## src/rtl/pipe_hazard_ctrl_pkg.sv

```systemverilog
// Shared types for the pipeline sequencing controller: FSM states, the XZR register number
// and the packed per-stage control word.
package pipe_ctrl_pkg;

    typedef enum logic [1:0] {
        FILL   = 2'd0,
        RUN    = 2'd1,
        FREEZE = 2'd2
    } state_e;

    localparam logic [4:0] XZR = 5'd31;

    // en: {ifid, idex, exmem, memwb}; flush: {ifid, idex, exmem}
    typedef struct packed {
        logic       pc_en;
        logic [3:0] en;
        logic [2:0] flush;
    } ctrl_t;

    function automatic logic load_use_hit(
        input logic       ex_memread,
        input logic [4:0] ex_rd,
        input logic       uses_rn,
        input logic [4:0] rn,
        input logic       uses_rm,
        input logic [4:0] rm
    );
        return ex_memread && (ex_rd != XZR) &&
               ((uses_rn && (rn == ex_rd)) || (uses_rm && (rm == ex_rd)));
    endfunction

endpackage

```

## src/rtl/pipe_hazard_ctrl_if.sv

```systemverilog
// Bundle of ID/EX/MEM hazard inputs and per-stage enable/flush outputs for pipe_hazard_ctrl.
interface pipe_hazard_ctrl_if;

    logic [4:0] id_rn;
    logic [4:0] id_rm;
    logic       id_uses_rn;
    logic       id_uses_rm;
    logic       ex_memread;
    logic [4:0] ex_rd;
    logic       mem_br_taken;
    logic       mem_busy;

    logic       pc_en;
    logic       ifid_en;
    logic       ifid_flush;
    logic       idex_en;
    logic       idex_flush;
    logic       exmem_en;
    logic       exmem_flush;
    logic       memwb_en;

    modport master (
        output id_rn, id_rm, id_uses_rn, id_uses_rm, ex_memread, ex_rd, mem_br_taken, mem_busy,
        input  pc_en, ifid_en, ifid_flush, idex_en, idex_flush, exmem_en, exmem_flush, memwb_en
    );

    modport slave (
        input  id_rn, id_rm, id_uses_rn, id_uses_rm, ex_memread, ex_rd, mem_br_taken, mem_busy,
        output pc_en, ifid_en, ifid_flush, idex_en, idex_flush, exmem_en, exmem_flush, memwb_en
    );

endinterface

```

## src/rtl/pipe_hazard_ctrl_sat_counter.sv

```systemverilog
// Event counter that sticks at all-ones instead of wrapping; cleared only by reset.
module sat_counter #(
    parameter int CNT_W = 16
) (
    input  logic             clk,
    input  logic             rst,
    input  logic             inc,
    output logic [CNT_W-1:0] count
);

    logic [CNT_W-1:0] count_q;
    logic [CNT_W-1:0] count_d;

    always_comb begin
        count_d = count_q;
        if (inc && (count_q != '1)) begin
            count_d = count_q + 1'b1;
        end
    end

    always_ff @(posedge clk or posedge rst) begin
        if (rst) begin
            count_q <= '0;
        end else begin
            count_q <= count_d;
        end
    end

    assign count = count_q;

endmodule

```

## src/rtl/pipe_hazard_ctrl.sv

```systemverilog
// Pipeline register sequencing: post-reset bubble fill, memory freeze, taken-branch squash
// and load-use stall, with saturating perf counters for each event.
module pipe_hazard_ctrl
    import pipe_ctrl_pkg::*;
#(
    parameter int FILL_CYCLES = 4,
    parameter int CNT_W       = 16
) (
    input  logic                 clk,
    input  logic                 rst,
    pipe_hazard_ctrl_if.slave    bus,
    output logic [CNT_W-1:0]     stall_cnt,
    output logic [CNT_W-1:0]     flush_cnt,
    output logic [CNT_W-1:0]     freeze_cnt
);

    localparam int FILL_W = $clog2(FILL_CYCLES + 1);
    localparam logic [FILL_W-1:0] FILL_LAST = FILL_W'(FILL_CYCLES - 1);

    state_e            state_q, state_d;
    logic [FILL_W-1:0] fill_q, fill_d;
    ctrl_t             ctrl;
    logic              hazard;
    logic              stall_inc;
    logic              flush_inc;
    logic              freeze_inc;

    assign hazard = load_use_hit(bus.ex_memread, bus.ex_rd, bus.id_uses_rn, bus.id_rn,
                                 bus.id_uses_rm, bus.id_rm);

    // rst is folded in here so outputs drop to the reset pattern the instant it rises.
    always_comb begin
        state_d    = state_q;
        fill_d     = fill_q;
        ctrl       = '{pc_en: 1'b0, en: 4'b0000, flush: 3'b111};
        stall_inc  = 1'b0;
        flush_inc  = 1'b0;
        freeze_inc = 1'b0;
        if (!rst) begin
            case (state_q)
                FILL: begin
                    ctrl = '{pc_en: 1'b0, en: 4'b1111, flush: 3'b111};
                    if (fill_q == FILL_LAST) begin
                        state_d = RUN;
                        fill_d  = '0;
                    end else begin
                        fill_d = fill_q + 1'b1;
                    end
                end
                RUN, FREEZE: begin
                    state_d = RUN;
                    if (bus.mem_busy) begin
                        ctrl       = '{pc_en: 1'b0, en: 4'b0000, flush: 3'b000};
                        state_d    = FREEZE;
                        freeze_inc = 1'b1;
                    end else if (bus.mem_br_taken) begin
                        ctrl      = '{pc_en: 1'b1, en: 4'b1111, flush: 3'b111};
                        flush_inc = 1'b1;
                    end else if (hazard) begin
                        ctrl      = '{pc_en: 1'b0, en: 4'b0111, flush: 3'b010};
                        stall_inc = 1'b1;
                    end else begin
                        ctrl = '{pc_en: 1'b1, en: 4'b1111, flush: 3'b000};
                    end
                end
                default: begin
                    state_d = FILL;
                    fill_d  = '0;
                end
            endcase
        end
    end

    always_ff @(posedge clk or posedge rst) begin
        if (rst) begin
            state_q <= FILL;
            fill_q  <= '0;
        end else begin
            state_q <= state_d;
            fill_q  <= fill_d;
        end
    end

    assign bus.pc_en       = ctrl.pc_en;
    assign bus.ifid_en     = ctrl.en[3];
    assign bus.idex_en     = ctrl.en[2];
    assign bus.exmem_en    = ctrl.en[1];
    assign bus.memwb_en    = ctrl.en[0];
    assign bus.ifid_flush  = ctrl.flush[2];
    assign bus.idex_flush  = ctrl.flush[1];
    assign bus.exmem_flush = ctrl.flush[0];

    sat_counter #(.CNT_W(CNT_W)) u_stall_cnt (
        .clk   (clk),
        .rst   (rst),
        .inc   (stall_inc),
        .count (stall_cnt)
    );

    sat_counter #(.CNT_W(CNT_W)) u_flush_cnt (
        .clk   (clk),
        .rst   (rst),
        .inc   (flush_inc),
        .count (flush_cnt)
    );

    sat_counter #(.CNT_W(CNT_W)) u_freeze_cnt (
        .clk   (clk),
        .rst   (rst),
        .inc   (freeze_inc),
        .count (freeze_cnt)
    );

endmodule

```

## src/flat_wrapper.sv

```systemverilog
// flat-port wrapper written by rule: the top's interface ports become plain ports
module pipe_hazard_ctrl_flat import pipe_ctrl_pkg::*;
#(
    parameter int FILL_CYCLES = 4,
    parameter int CNT_W       = 16
)
  (clk, rst, stall_cnt, flush_cnt, freeze_cnt, bus_id_rn, bus_id_rm, bus_id_uses_rn, bus_id_uses_rm, bus_ex_memread, bus_ex_rd, bus_mem_br_taken, bus_mem_busy, bus_pc_en, bus_ifid_en, bus_ifid_flush, bus_idex_en, bus_idex_flush, bus_exmem_en, bus_exmem_flush, bus_memwb_en);
  pipe_hazard_ctrl_if bus_i ();
  input  logic clk;
  input  logic rst;
  output logic [CNT_W-1:0] stall_cnt;
  output logic [CNT_W-1:0] flush_cnt;
  output logic [CNT_W-1:0] freeze_cnt;
  input wire logic [$bits(bus_i.id_rn)-1:0] bus_id_rn;
  input wire logic [$bits(bus_i.id_rm)-1:0] bus_id_rm;
  input wire logic [$bits(bus_i.id_uses_rn)-1:0] bus_id_uses_rn;
  input wire logic [$bits(bus_i.id_uses_rm)-1:0] bus_id_uses_rm;
  input wire logic [$bits(bus_i.ex_memread)-1:0] bus_ex_memread;
  input wire logic [$bits(bus_i.ex_rd)-1:0] bus_ex_rd;
  input wire logic [$bits(bus_i.mem_br_taken)-1:0] bus_mem_br_taken;
  input wire logic [$bits(bus_i.mem_busy)-1:0] bus_mem_busy;
  output wire logic [$bits(bus_i.pc_en)-1:0] bus_pc_en;
  output wire logic [$bits(bus_i.ifid_en)-1:0] bus_ifid_en;
  output wire logic [$bits(bus_i.ifid_flush)-1:0] bus_ifid_flush;
  output wire logic [$bits(bus_i.idex_en)-1:0] bus_idex_en;
  output wire logic [$bits(bus_i.idex_flush)-1:0] bus_idex_flush;
  output wire logic [$bits(bus_i.exmem_en)-1:0] bus_exmem_en;
  output wire logic [$bits(bus_i.exmem_flush)-1:0] bus_exmem_flush;
  output wire logic [$bits(bus_i.memwb_en)-1:0] bus_memwb_en;
  assign bus_i.id_rn = bus_id_rn;
  assign bus_i.id_rm = bus_id_rm;
  assign bus_i.id_uses_rn = bus_id_uses_rn;
  assign bus_i.id_uses_rm = bus_id_uses_rm;
  assign bus_i.ex_memread = bus_ex_memread;
  assign bus_i.ex_rd = bus_ex_rd;
  assign bus_i.mem_br_taken = bus_mem_br_taken;
  assign bus_i.mem_busy = bus_mem_busy;
  assign bus_pc_en = bus_i.pc_en;
  assign bus_ifid_en = bus_i.ifid_en;
  assign bus_ifid_flush = bus_i.ifid_flush;
  assign bus_idex_en = bus_i.idex_en;
  assign bus_idex_flush = bus_i.idex_flush;
  assign bus_exmem_en = bus_i.exmem_en;
  assign bus_exmem_flush = bus_i.exmem_flush;
  assign bus_memwb_en = bus_i.memwb_en;
  pipe_hazard_ctrl #(.FILL_CYCLES(FILL_CYCLES), .CNT_W(CNT_W)) u_core (.clk(clk), .rst(rst), .bus(bus_i), .stall_cnt(stall_cnt), .flush_cnt(flush_cnt), .freeze_cnt(freeze_cnt));
endmodule
```

## config.mk

```make
export PLATFORM = ihp-sg13g2
export DESIGN_NAME = pipe_hazard_ctrl_flat
export DESIGN_NICKNAME = d
export VERILOG_FILES = /design/src/rtl/pipe_hazard_ctrl_pkg.sv /design/src/rtl/pipe_hazard_ctrl_if.sv /design/src/rtl/pipe_hazard_ctrl_sat_counter.sv /design/src/rtl/pipe_hazard_ctrl.sv /design/src/flat_wrapper.sv
export SDC_FILE = /design/constraint.sdc
export NUM_CORES = 1
export LEC_CHECK = 0
export ABC_CLOCK_PERIOD_IN_PS = 1600
export CAP_MARGIN = 10
export CORE_UTILIZATION = 30
export CTS_CLUSTER_SIZE = 5
export DETAILED_ROUTE_END_ITERATION = 6
export DONT_BUFFER_PORTS = 1
export PLACE_DENSITY_LB_ADDON = 0.12
export REMOVE_ABC_BUFFERS = 1
export SYNTH_ARGS = -nofsm -noshare
export SYNTH_HDL_FRONTEND = slang
export SYNTH_SLANG_ARGS = --single-unit
```

## constraint.sdc

```tcl
create_clock -name clk -period 1.6 [get_ports clk]
set_input_delay 0.16 -clock clk [delete_from_list [all_inputs] [get_ports clk]]
set_output_delay 0.16 -clock clk [all_outputs]
set_load 0.05 [all_outputs]
```

Yosys cells after proc, flatten, opt, wreduce, memory -nomap -nowiden
Cells that the tools add are included.
- register bits after elaboration: 53
- output and inout port bits: 56
- $add $sub $neg: 4
- eq/ne operators: 10
- mux-type cells: 22
- bitwise operators: 2
- reductions and logical operators: 12
- operators by type and width (cell ; number):
    $add A16 B1 Y16 const B ; 3
    $ne A16 B16 Y1 const B ; 3
    $mux W8 ; 4
    $pmux W8 S2 ; 1
    $mux W1 ; 12
    $eq A5 B5 Y1 ; 2
    $logic_and A1 B1 Y1 ; 7
    $pmux W3 S2 ; 1
    $ne A5 B5 Y1 const B ; 1
    $mux W2 ; 2
    $pmux W2 S2 ; 1
    $reduce_and A2 Y1 ; 2
    $add A3 B1 Y3 const B ; 1
    $eq A3 B2 Y1 const B ; 1
    $mux W3 ; 1
    $eq A2 B1 Y1 const B ; 1
    $eq A2 B2 Y1 const B ; 1
    $logic_not A2 Y1 ; 1
    $ne A2 B1 Y1 const B ; 1
    $not A1 Y1 ; 2
    $reduce_or A2 Y1 ; 1
    $logic_or A1 B1 Y1 ; 1

Logic depth before layout (Yosys ltp)
Gate-level depths: netlist (run 1).
- depth after elaboration: 10
- gate-level depth with buffers: 8
- depth with buffers taken out: 6

Modules after synthesis
Synthesis (run 1) repeated with hierarchy kept, for this count alone.
- cells, all modules: 301
- area total of the unflattened synthesis: 5083.9 µm²
- modules (own cells, without submodules) (module ; times used ; cells an instance ; area an instance (µm²) ; sequential area each (µm²)):
    sat_counter ; 3 ; 76 ; 1386.2 ; 783.8
    pipe_hazard_ctrl ; 1 ; 73 ; 925.3 ; 244.9

Worst setup path before layout (run 1)
OpenSTA, ideal clock, no wires.
- kind: in2reg
- start point: input port rst
- end point: register u_core.fill_q[1]
- setup time: 0.128 ns
- arrival: 1.562 ns
- slack: -0.090 ns
- stages on the path: 6
- path buffers: 1
- cell sequence: buf_1 -> inv_1 -> nand2_1 -> nor3_1 -> a21oi_1 -> o21ai_1
- cells in the longest elaborated chain, start to end: 2
- ends and longest elaborated chain (element ; RTL line ; text):
    start: declaration ; flat_wrapper.sv:10 ; input logic rst;
    $not A1 Y1 (no source line) ; - ;
    $reduce_and A2 Y1 (no source line) ; - ;
    end signal: assignment ; pipe_hazard_ctrl.sv:80 ; fill_q <= fill_d;
    end: declaration ; pipe_hazard_ctrl.sv:21 ; logic [FILL_W-1:0] fill_q, fill_d;
Every way passes these cells.
A chain may end at the register's enable or synchronous reset.

Final worst setup path (run 1)
- start point: register u_core.state_q[1]
- end point: register u_core.u_freeze_cnt.count_q[13] (netlist: u_core.u_freeze_cnt.count[13])
- cells in the longest elaborated chain, start to end: 5
- ends and longest elaborated chain (element ; RTL line ; text):
    start: declaration ; pipe_hazard_ctrl.sv:20 ; state_e state_q, state_d;
    start signal: assignment ; pipe_hazard_ctrl.sv:79 ; state_q <= state_d;
    $eq A2 B1 Y1 or $eq A2 B2 Y1 (tied branches) ; pipe_hazard_ctrl.sv:40 ; case (state_q)
    $reduce_or A2 Y1 * ; pipe_hazard_ctrl.sv:40 ;
    $mux W1 * ; pipe_hazard_ctrl.sv:40 ;
    $mux W1 * ; pipe_hazard_ctrl.sv:39 ; if (!rst) begin
    $logic_and A1 B1 Y1 * ; pipe_hazard_ctrl_sat_counter.sv:16 ; if (inc && (count_q != '1)) begin
    end signal: assignment ; pipe_hazard_ctrl_sat_counter.sv:25 ; count_q <= count_d;
    end: declaration ; pipe_hazard_ctrl_sat_counter.sv:11 ; logic [CNT_W-1:0] count_q;
Mark *: on every way between the ends. The rest lies on a longest branch, timed or not.

==> impl_metrics.yaml, run 1 <==
place:
  placed_area_um2: 5250
  gp_congestion: 0.604
  place_hpwl_um: 7260
  portBuffers: 0
setup_path:
  crit_type: "register to register"
  worstPathArrival_ns: 1.50
  cp-start-kind: "register"
  r2r_end: "u_core.u_freeze_cnt.count[13]"
  crit_required_ns: 1.71
  crit_fanout: 8
  r2r_slack_ns: 0.21
  r2r-start: "u_core.state_q[1]"
  cp-startpoint: "u_core.state_q[1]"
  crit_end: "u_core.u_freeze_cnt.count[13]"
  crit_path_end_kind: "register"
  worstRegToRegCells: 6
floorplanning:
  die_area_um2: 26200
  dieHeight_um: 162
  ios: 78
  start_util_pct: 30.7
  row_count: 33
  coreArea_um2: 15700
  die_x_um: 162
  num_tap_cells: 0
clock_network:
  cts_setup_buffers: 0
  htree_num_levels: 3
  clk_pin_slew_ns: 0.06
  clock_latency_ns: 0.24
  cts_buffers: 9
  cts_tree: "built"
  cts.sinks: 53
  ctsResizeCount: 0
  cts_root_buffer: "buf_4"
  ctsLongestPathBuffers: 2
  holdBufCountCts: 0
power_and_ir_drop:
  peakVddDrop_v: 0.00735
  p_per_area_nw_per_um2: 600
  power.leakage_nw: 664
layout:
  antenna_cells: 0
  final_common_cell: "buf_1"
  stdcell_area_um2: 5400
  layout_common_cells: "buf_1 (65), dfrbpq_1 (53), xnor2_1 (34)"
  drive_gt1_share_pct: 5.07
  finalNetCount: 356
  fillerInstances: 1023
  syn2layout_area_growth_pct: 11.8
drt:
  first_pass_iters: 4
  wl_um: 8930
  drt_iter0_drc: 52
  vias: 1985
  avgViaCountPerCell: 5.93
  wl_per_cell_um: 26.7
  drcViolationCount: 0
  ant_nets: 0
logic_synthesis:
  yosys.area_share.xor_xnor_pct: 14.7
  synth_area_um2: 4830
  synthMuxAreaShare_pct: 1.13
  netlist_top_cells_area: "dfrbpq_1 (54%), xnor2_1 (10%), xor2_1 (4.5%)"
  syn_inst: 266
  synth_warnings: 1
  synth.top_cell.area_share_pct: 53.8
  synth_compound_area_share_pct: 5.93
  ys_types: 28
  yosysSeqAreaShare_pct: 53.8
  synthSimpleGateAreaFrac_pct: 21.1
  synth_largest_area_cell: "dfrbpq_1"
  synth_area_per_cell_um2: 18.2
  ys_ff_latch: 53
  synth_comb_area_leader: "simple AND/OR/NAND/NOR gates"
sta:
  fin_tns_setup_ns: 0
  rsz0062_at_grt: "no"
  finalCritPeriodShare_pct: 87.2
  finalHoldViolCount: 0
  drv_fanout: 0
  timing.fmax_mhz: 717
  finalSetupViolCount: 0
  finalClockSkew_ns: 0.00941
  worstMarginPinSlew_ns: 0.432
  slew_headroom_pct: 82.8
  hold_slack_ns: 0.0633
  period_needed_ns: 1.39
  finalMaxSlewViolations: 0
worst_hold_path:
  hold_class: "input pin to register"
  holdCritStartpoint: "rst"
run_status:
  status: "complete, no violations"
grt:
  grt_pass1_wl_um: 14300
  grt.overflow.total: 0
  antenna_found_initial: 0
  first_global_vias: 2199
  grt_usage_pct: 4.87
  grt_max_degree: 13
run:
  maxCapViolCount: 0
-- routing by layer --
layer | GRT usage, % | part of all wire [%] | wire length, um
Metal5 | 0 | 0 | 0
Metal4 | 0 | 0.011 | 1
Metal3 | 8.65 | 49 | 4370
Metal2 | 11.1 | 51 | 4550
-- cell type report --
type | instances | area (um^2) | area share, %
flip-flops and latches | 53 | 2600 | 48.1
repair buffers | 67 | 504 | 9.34
inverters | 15 | 81.6 | 1.51
clock buffers | 9 | 131 | 2.42
clock inverters | 3 | 16.3 | 0.302
multi-input cells | 188 | 2070 | 38.3
-- per-stage QoR --
step,utilization (%),cells,setup WS [ns],power (W)
finish,34.3,335,0.205,0.00324
global route,34.3,335,0.0462,0.00340
CTS,34.3,335,0.167,0.00328
detailed placement,33.4,323,0.190,0.00278
global placement,33.4,323,0.203,0.00278
floorplan,-,256,0.0594,0.00259
-- how the worst min path moves through the flow --
| stage | endpoint | cells past startpoint |
|---|---|---|
| 2_1_floorplan | u_core.fill_q[2] | 2 |
| 3_3_place_gp | u_core.fill_q[2] | 2 |
| 3_5_place_dp | u_core.fill_q[2] | 2 |
| 4_1_cts | u_core.state_q[1] | 2 |
| 5_1_grt | u_core.fill_q[2] | 2 |
| 6_report | u_core.fill_q[2] | 2 |
-- power breakdown --
part / switching, W / internal [W]
Sequential: 0.0000602 / 0.00198
Combinational: 0.000507 / 0.000186
Clock: 0.000289 / 0.000214
Total: 0.000857 / 0.00238
-- cells in the mapped netlist --
| cell | count |
|---|---|
| nor2b_1 | 3 |
| nor3_2 | 3 |
| or2_1 | 2 |
| and3_1 | 3 |
| a21oi_1 | 12 |
| a21o_1 | 3 |
| nor4_2 | 2 |
| and4_2 | 1 |
| nand2b_1 | 2 |
| and2_1 | 9 |
| nor4_1 | 3 |
| mux2_1 | 3 |
| xnor2_1 | 34 |
| a22oi_1 | 2 |
| nand2_1 | 22 |
| nand3_1 | 15 |
| nand3b_1 | 1 |
| and4_1 | 5 |
| buf_2 | 1 |
| nand4_1 | 14 |
| nor2_1 | 17 |
| xor2_1 | 15 |
| nor3_1 | 4 |
| o21ai_1 | 13 |
| buf_4 | 1 |
| buf_1 | 8 |
| dfrbpq_1 | 53 |
| inv_1 | 15 |
-- worst max-delay path: stages (launching register included) --
cell	delay (ns)
dfrbpq_1	0.25
xnor2_1	0.16
nor4_2	0.17
and2_1	0.13
and4_1	0.27
nand4_1	0.17
xnor2_1	0.12
-- cell families after synthesis --
| logic type | after synthesis |
|---|---|
| AND/OR/NAND/NOR | 106 |
| AO/OA/AOI/OAI | 30 |
| flip-flops | 53 |
| XOR/XNOR | 49 |
| buffers and inverters | 25 |
| multiplexers | 3 |
-- sequential cells by signal, indices dropped and copies added (netlist names) --
signal,flops
u_core.u_flush_cnt.count,16
u_core.u_freeze_cnt.count,16
u_core.u_stall_cnt.count,16
u_core.fill_q,3
u_core.state_q,2
Note: power is estimated with default switching activity, not from simulation.
==> inputs of run 2 (changes only) <==
--- a/config.mk
+++ b/config.mk
@@ -6,5 +6,4 @@
 export NUM_CORES = 1
 export LEC_CHECK = 0
-export ABC_CLOCK_PERIOD_IN_PS = 1600
 export CAP_MARGIN = 10
 export CORE_UTILIZATION = 30
==> constraint.sdc (replaced) <==
create_clock -name clk -period 1.6 [get_ports clk]
set_input_delay 0.48 -clock clk [delete_from_list [all_inputs] [get_ports clk]]
set_output_delay 0.48 -clock clk [all_outputs]
set_load 0.05 [all_outputs]
==> run 2 against run 1 <==
  * The flow now finishes with violations (negative setup slack)
  * Die area unchanged
  * Fmax decreased by 18%
  * Largest cell class unchanged
  * Sequential power about the same
  * Utilization rose by 1.4 points
  * Global-route usage up 0.13 points
  * Critical endpoint is now bus_idex_flush
==> impl_metrics.yaml, run 2 (same netlist as run 1, synthesis figures left out) <==
run_status:
  status: "finished with violations"
  failed_checks: "negative setup slack"
drt:
  wl_metal3_um: 4270
  wl_per_cell_um: 26.2
  avgViaCountPerCell: 5.78
  metal2Wirelength_um: 4890
  vias: 2030
  wl_um: 9210
  drt_iter0_drc: 76
  first_pass_iters: 4
  drcViolationCount: 0
  ant_nets: 0
  route.metal4.wl_um: 52
grt:
  grt.busiest_layer: "Metal2"
  use_metal2_pct: 12.0
  grtUsagemetal3_pct: 8.43
  first_global_vias: 2216
  metal4_usage_pct: 0
  grt_max_degree: 13
  antenna_found_initial: 0
  grt_usage_pct: 5.01
  grt_pass1_wl_um: 14800
  grt.overflow.total: 0
clock_network:
  htree_num_levels: 3
  ctsLongestPathBuffers: 2
  holdBufCountCts: 0
  cts.sinks: 53
  clock_latency_ns: 0.23
  cts_root_buffer: "buf_4"
  cts_buffers: 9
  cts_tree: "built"
  clk_pin_slew_ns: 0.05
power_and_ir_drop:
  p_per_area_nw_per_um2: 590
  pwr-share-clk_pct: 15.4
  peakVddDrop_v: 0.00668
  switchingPower_w: 0.000885
  p_seq_share_pct: 61.6
  finalPower_w: 0.00332
  combPwrFrac_pct: 23.0
  cellInternalPower_w: 0.00243
  power.leakage_nw: 650
  switching_share_pct: 26.7
place:
  place_hpwl_um: 7340
  portBuffers: 0
  gp_congestion: 0.602
  placed_area_um2: 5410
  dp.cells: 334
layout:
  layout_common_cells: "buf_1 (73), dfrbpq_1 (53), xnor2_1 (34)"
  antenna_cells: 0
  finalNetCount: 372
  syn2layout_area_growth_pct: 16.5
  final_common_cell: "buf_1"
  drive_gt1_share_pct: 7.98
  fin_cells: 351
  stdcell_area_um2: 5630
setup_path:
  r2r_end: "u_core.u_freeze_cnt.count[8]"
  cp-startpoint: "bus_ex_rd[1]"
  r2r-start: "u_core.state_q[1]"
  crit_required_ns: 1.12
  crit_end: "bus_idex_flush"
  crit_path_end_kind: "primary output"
  worstPathArrival_ns: 1.22
  crit_type: "input pin to primary output"
  crit_fanout: 3
  worstRegToRegCells: 8
  cp-start-kind: "input pin"
  r2r_slack_ns: 0.19
sta:
  finalSetupViolCount: 3
  drv_fanout: 0
  finalCritPeriodShare_pct: 106
  rsz0062_at_grt: "yes"
  timing.fmax_mhz: 587
  finalMaxSlewViolations: 0
  setup_ws_ns: -0.103
  finalClockSkew_ns: 0.00778
  period_needed_ns: 1.70
  finalHoldViolCount: 0
  worstMarginPinSlew_ns: 0.314
  slew_headroom_pct: 87.5
floorplanning:
  row_count: 33
  die_area_um2: 26200
  coreArea_um2: 15700
  ios: 78
  dieHeight_um: 162
  num_tap_cells: 0
  die_x_um: 162
  start_util_pct: 30.7
worst_hold_path:
  hold_class: "register to register"
run:
  maxCapViolCount: 0
[run 2: cell count changes in the layout (fill, tap and decap cells not counted), sizes merged]
cell,before,now
buf,76,92
[run 2: repair_timing]
action,CTS,global route
setup endpoints to repair,3,8
cloned,0,0
setup buffers,3,3
pin swaps,7,3
resized for setup,4,1
[run 2: critical path: stages]
cell and delay, ns:
xor2_1 0.10, nor4_2 0.14, a22oi_1 0.11, buf_1 0.09, nor2_1 0.06, a21o_1 0.14
buf_8 0.10
[run 2: worst min-delay path by stage]
| stage | end | start | slack (ns) | depth (start not counted) |
|---|---|---|---|---|
| 5_1_grt | u_core.fill_q[2] | u_core.fill_q[2] | 0.31 | 2 |
| 4_1_cts | u_core.fill_q[2] | u_core.fill_q[2] | 0.29 | 2 |
| 6_report | u_core.fill_q[2] | u_core.fill_q[2] | 0.28 | 2 |
| 3_5_place_dp | u_core.fill_q[2] | u_core.fill_q[2] | 0.27 | 2 |
| 2_1_floorplan | u_core.fill_q[2] | u_core.fill_q[2] | 0.25 | 2 |
| 3_3_place_gp | u_core.fill_q[2] | u_core.fill_q[2] | 0.27 | 2 |
[run 2: metrics by stage]
| step | hold slack (ns) | util, % | setup slack [ns] | TNS, ns |
|---|---|---|---|---|
| after floorplan | 0.254 | - | -0.534 | -5.33 |
| after global placement | 0.266 | 34.3 | -0.103 | -0.751 |
| after detailed placement | 0.270 | 34.3 | -0.125 | -0.967 |
| after CTS | 0.286 | 35.6 | -0.0832 | -0.245 |
| after global routing | 0.306 | 35.7 | -0.173 | -0.501 |
| final | 0.282 | 35.7 | -0.103 | -0.285 |
[run 2: per-layer routing]
metal	part of all wire, %	up-vias
Metal5	0	-
Metal4	0.56	0
Metal3	46	8
Metal2	53	905
Metal1	-	1117
[run 2: layout make-up]
cell class,instances,area (um^2)
Fill cell,1044,10100
Sequential cell,53,2600
Multi-Input combinational cell,188,2100
Timing Repair Buffer,83,704
Clock buffer,9,131
Inverter,15,81.6
Clock inverter,3,16.3
[run 2: power groups by stage]
| stage | sequential (W) | clock, W | combinational (W) |
|---|---|---|---|
| final | 0.00204 | 0.000511 | 0.000764 |
| after global routing | 0.00205 | 0.000593 | 0.000834 |
| after CTS | 0.00204 | 0.000541 | 0.000759 |
| after detailed placement | 0.00207 | 0 | 0.000741 |
| after global placement | 0.00207 | 0 | 0.000744 |
| after floorplan | 0.00228 | 0 | 0.000313 |
==> inputs of run 3 (changes only) <==
CELL_PAD_IN_SITES_DETAIL_PLACEMENT = 0   (was not set)
CELL_PAD_IN_SITES_GLOBAL_PLACEMENT = 1   (was not set)
CORE_UTILIZATION = 44   (was 30)
CTS_CLUSTER_SIZE = not set   (was 5)
==> run 3 against run 2 <==
  * Die area down 25%
  * Critical path depth unchanged
  * Hold slack better by 0.0045 ns
  * Routed wire length down 7.2%
  * First-iteration DRC count up 21%
  * Utilization up 17 points
  * Cell count down 1.4%
  * Largest cell class unchanged
  * Critical endpoint is now bus_ifid_en
  * The flow still finishes with violations (negative setup slack)
==> impl_metrics.yaml, run 3 (same netlist as run 1, synthesis figures left out) <==
sta:
  finalClockSkew_ns: 0.00611
  worstMarginPinSlew_ns: 0.310
  rsz0062_at_grt: "yes"
  setup_ws_ns: -0.113
  finalCritPeriodShare_pct: 107
  slew_headroom_pct: 87.6
  finalMaxSlewViolations: 0
  finalHoldViolCount: 0
  fin_tns_setup_ns: -0.268
  drv_fanout: 0
  finalSetupViolCount: 3
  period_needed_ns: 1.71
  hold_slack_ns: 0.287
  timing.fmax_mhz: 584
drt:
  vias: 1992
  ant_nets: 0
  first_pass_iters: 4
  wl_um: 8550
  route.metal4.wl_um: 24
  metal2Wirelength_um: 4530
  avgViaCountPerCell: 5.76
  drcViolationCount: 0
  drt_iter0_drc: 92
  wl_metal3_um: 3990
  wl_per_cell_um: 24.7
power_and_ir_drop:
  peakVddDrop_v: 0.00523
  cellInternalPower_w: 0.00243
  combPwrFrac_pct: 22.7
  pwr-share-clk_pct: 15.1
  p_seq_share_pct: 62.1
  switchingPower_w: 0.000861
  p_per_area_nw_per_um2: 586
  switching_share_pct: 26.2
  power.leakage_nw: 335
clock_network:
  cts.sinks: 53
  cts_tree: "built"
  clk_pin_slew_ns: 0.05
  cts_buffers: 9
  htree_num_levels: 3
  cts_root_buffer: "buf_4"
  holdBufCountCts: 0
  clock_latency_ns: 0.23
  ctsLongestPathBuffers: 2
layout:
  fillerInstances: 625
  drive_gt1_share_pct: 10.1
  stdcell_area_um2: 5610
  fin_cells: 346
  final_common_cell: "buf_1"
  regArea_um2: 2600
  layout_common_cells: "buf_1 (64), dfrbpq_1 (53), xnor2_1 (34)"
  finalNetCount: 367
  syn2layout_area_growth_pct: 16.1
  antenna_cells: 0
  multi_input_area_um2: 2110
grt:
  grt.overflow.total: 0
  first_global_vias: 2181
  grt_usage_pct: 6.31
  antenna_found_initial: 0
  grt_pass1_wl_um: 13800
  grt_max_degree: 13
worst_hold_path:
  hold_class: "register to register"
setup_path:
  crit_path_end_kind: "primary output"
  cp-start-kind: "input pin"
  crit_required_ns: 1.12
  slowest_delay_ns: 0.15
  crit_type: "input pin to primary output"
  path_cells: "xor2_1 > nor4_2 > a22oi_1 > or2_1 > o21ai_1 > a21oi_2 > buf_8"
  cpMaxStageDelayCell: "nor4_2"
  crit_fanout: 3
  worstPathArrival_ns: 1.23
floorplanning:
  ios: 78
  num_tap_cells: 0
  start_util_pct: 45.4
  die_area_um2: 19500
  dieHeight_um: 140
  coreArea_um2: 10600
  row_count: 27
  die_x_um: 140
place:
  portBuffers: 0
  placed_area_um2: 5370
  dp.cells: 331
  place_hpwl_um: 6910
  gp_congestion: 0.600
run_status:
  failed_checks: "negative setup slack"
  status: "finished with violations"
run:
  maxCapViolCount: 0
[run 3: worst paths after layout]
kind	from	to	slack [ns]	depth (start not counted)
min reg2reg	u_core.fill_q[2]	u_core.fill_q[2]	0.29	2
max reg2reg	u_core.state_q[0]	u_core.u_flush_cnt.count[12]	0.16	7
max in group asynchronous	rst	u_core.u_freeze_cnt.count[12]	0.73	3
min	u_core.fill_q[2]	u_core.fill_q[2]	0.29	2
max	bus_ex_rd[1]	bus_ifid_en	-0.11	7
min in group asynchronous	rst	u_core.u_stall_cnt.count[13]	0.53	1
[run 3: through the flow]
stage               util [%]  setup WS [ns]  total power (W)
floorplan                  -         -0.534          0.00259
global placement        50.5        -0.0896          0.00280
detailed placement      50.5         -0.120          0.00280
CTS                     52.5        -0.0814          0.00331
global route            52.8         -0.167          0.00343
finish                  52.8         -0.113          0.00329
[run 3: final cells by class]
cell class	count	share of cell area (%)
Timing Repair Buffer	78	12.0
Inverter	15	1.46
Multi-Input combinational cell	188	37.6
Clock buffer	9	2.33
Clock inverter	3	0.291
Sequential cell	53	46.3
[run 3: routing by layer]
metal	global-route usage (%)	part of all wire, %	vias up
Metal1	-	-	1098
Metal2	15.4	53	886
Metal3	10.4	47	8
Metal4	0	0.28	0
Metal5	0	0	-
[run 3: critical path: cells and delay by family]
kind / cells / cell delay (ns)
AOI/OAI and AO/OA: 3 / 0.27
xor gates and xnor gates: 1 / 0.10
buffers and inverters: 1 / 0.10
and+or+nand+nor: 2 / 0.29
[run 3: repair_timing]
item,in CTS,in global routing
cloned,0,0
setup buffers,4,3
pin swaps,7,4
gates resized for setup,5,8
endpoints found under the setup margin,3,24
[run 3: power by group through the flow]
stage | logic, W | registers, W | clock network, W
finish | 0.000748 | 0.00204 | 0.000498
CTS | 0.000746 | 0.00204 | 0.000518
global placement | 0.000730 | 0.00207 | 0
global route | 0.000812 | 0.00205 | 0.000562
floorplan | 0.000313 | 0.00228 | 0
detailed placement | 0.000731 | 0.00207 | 0
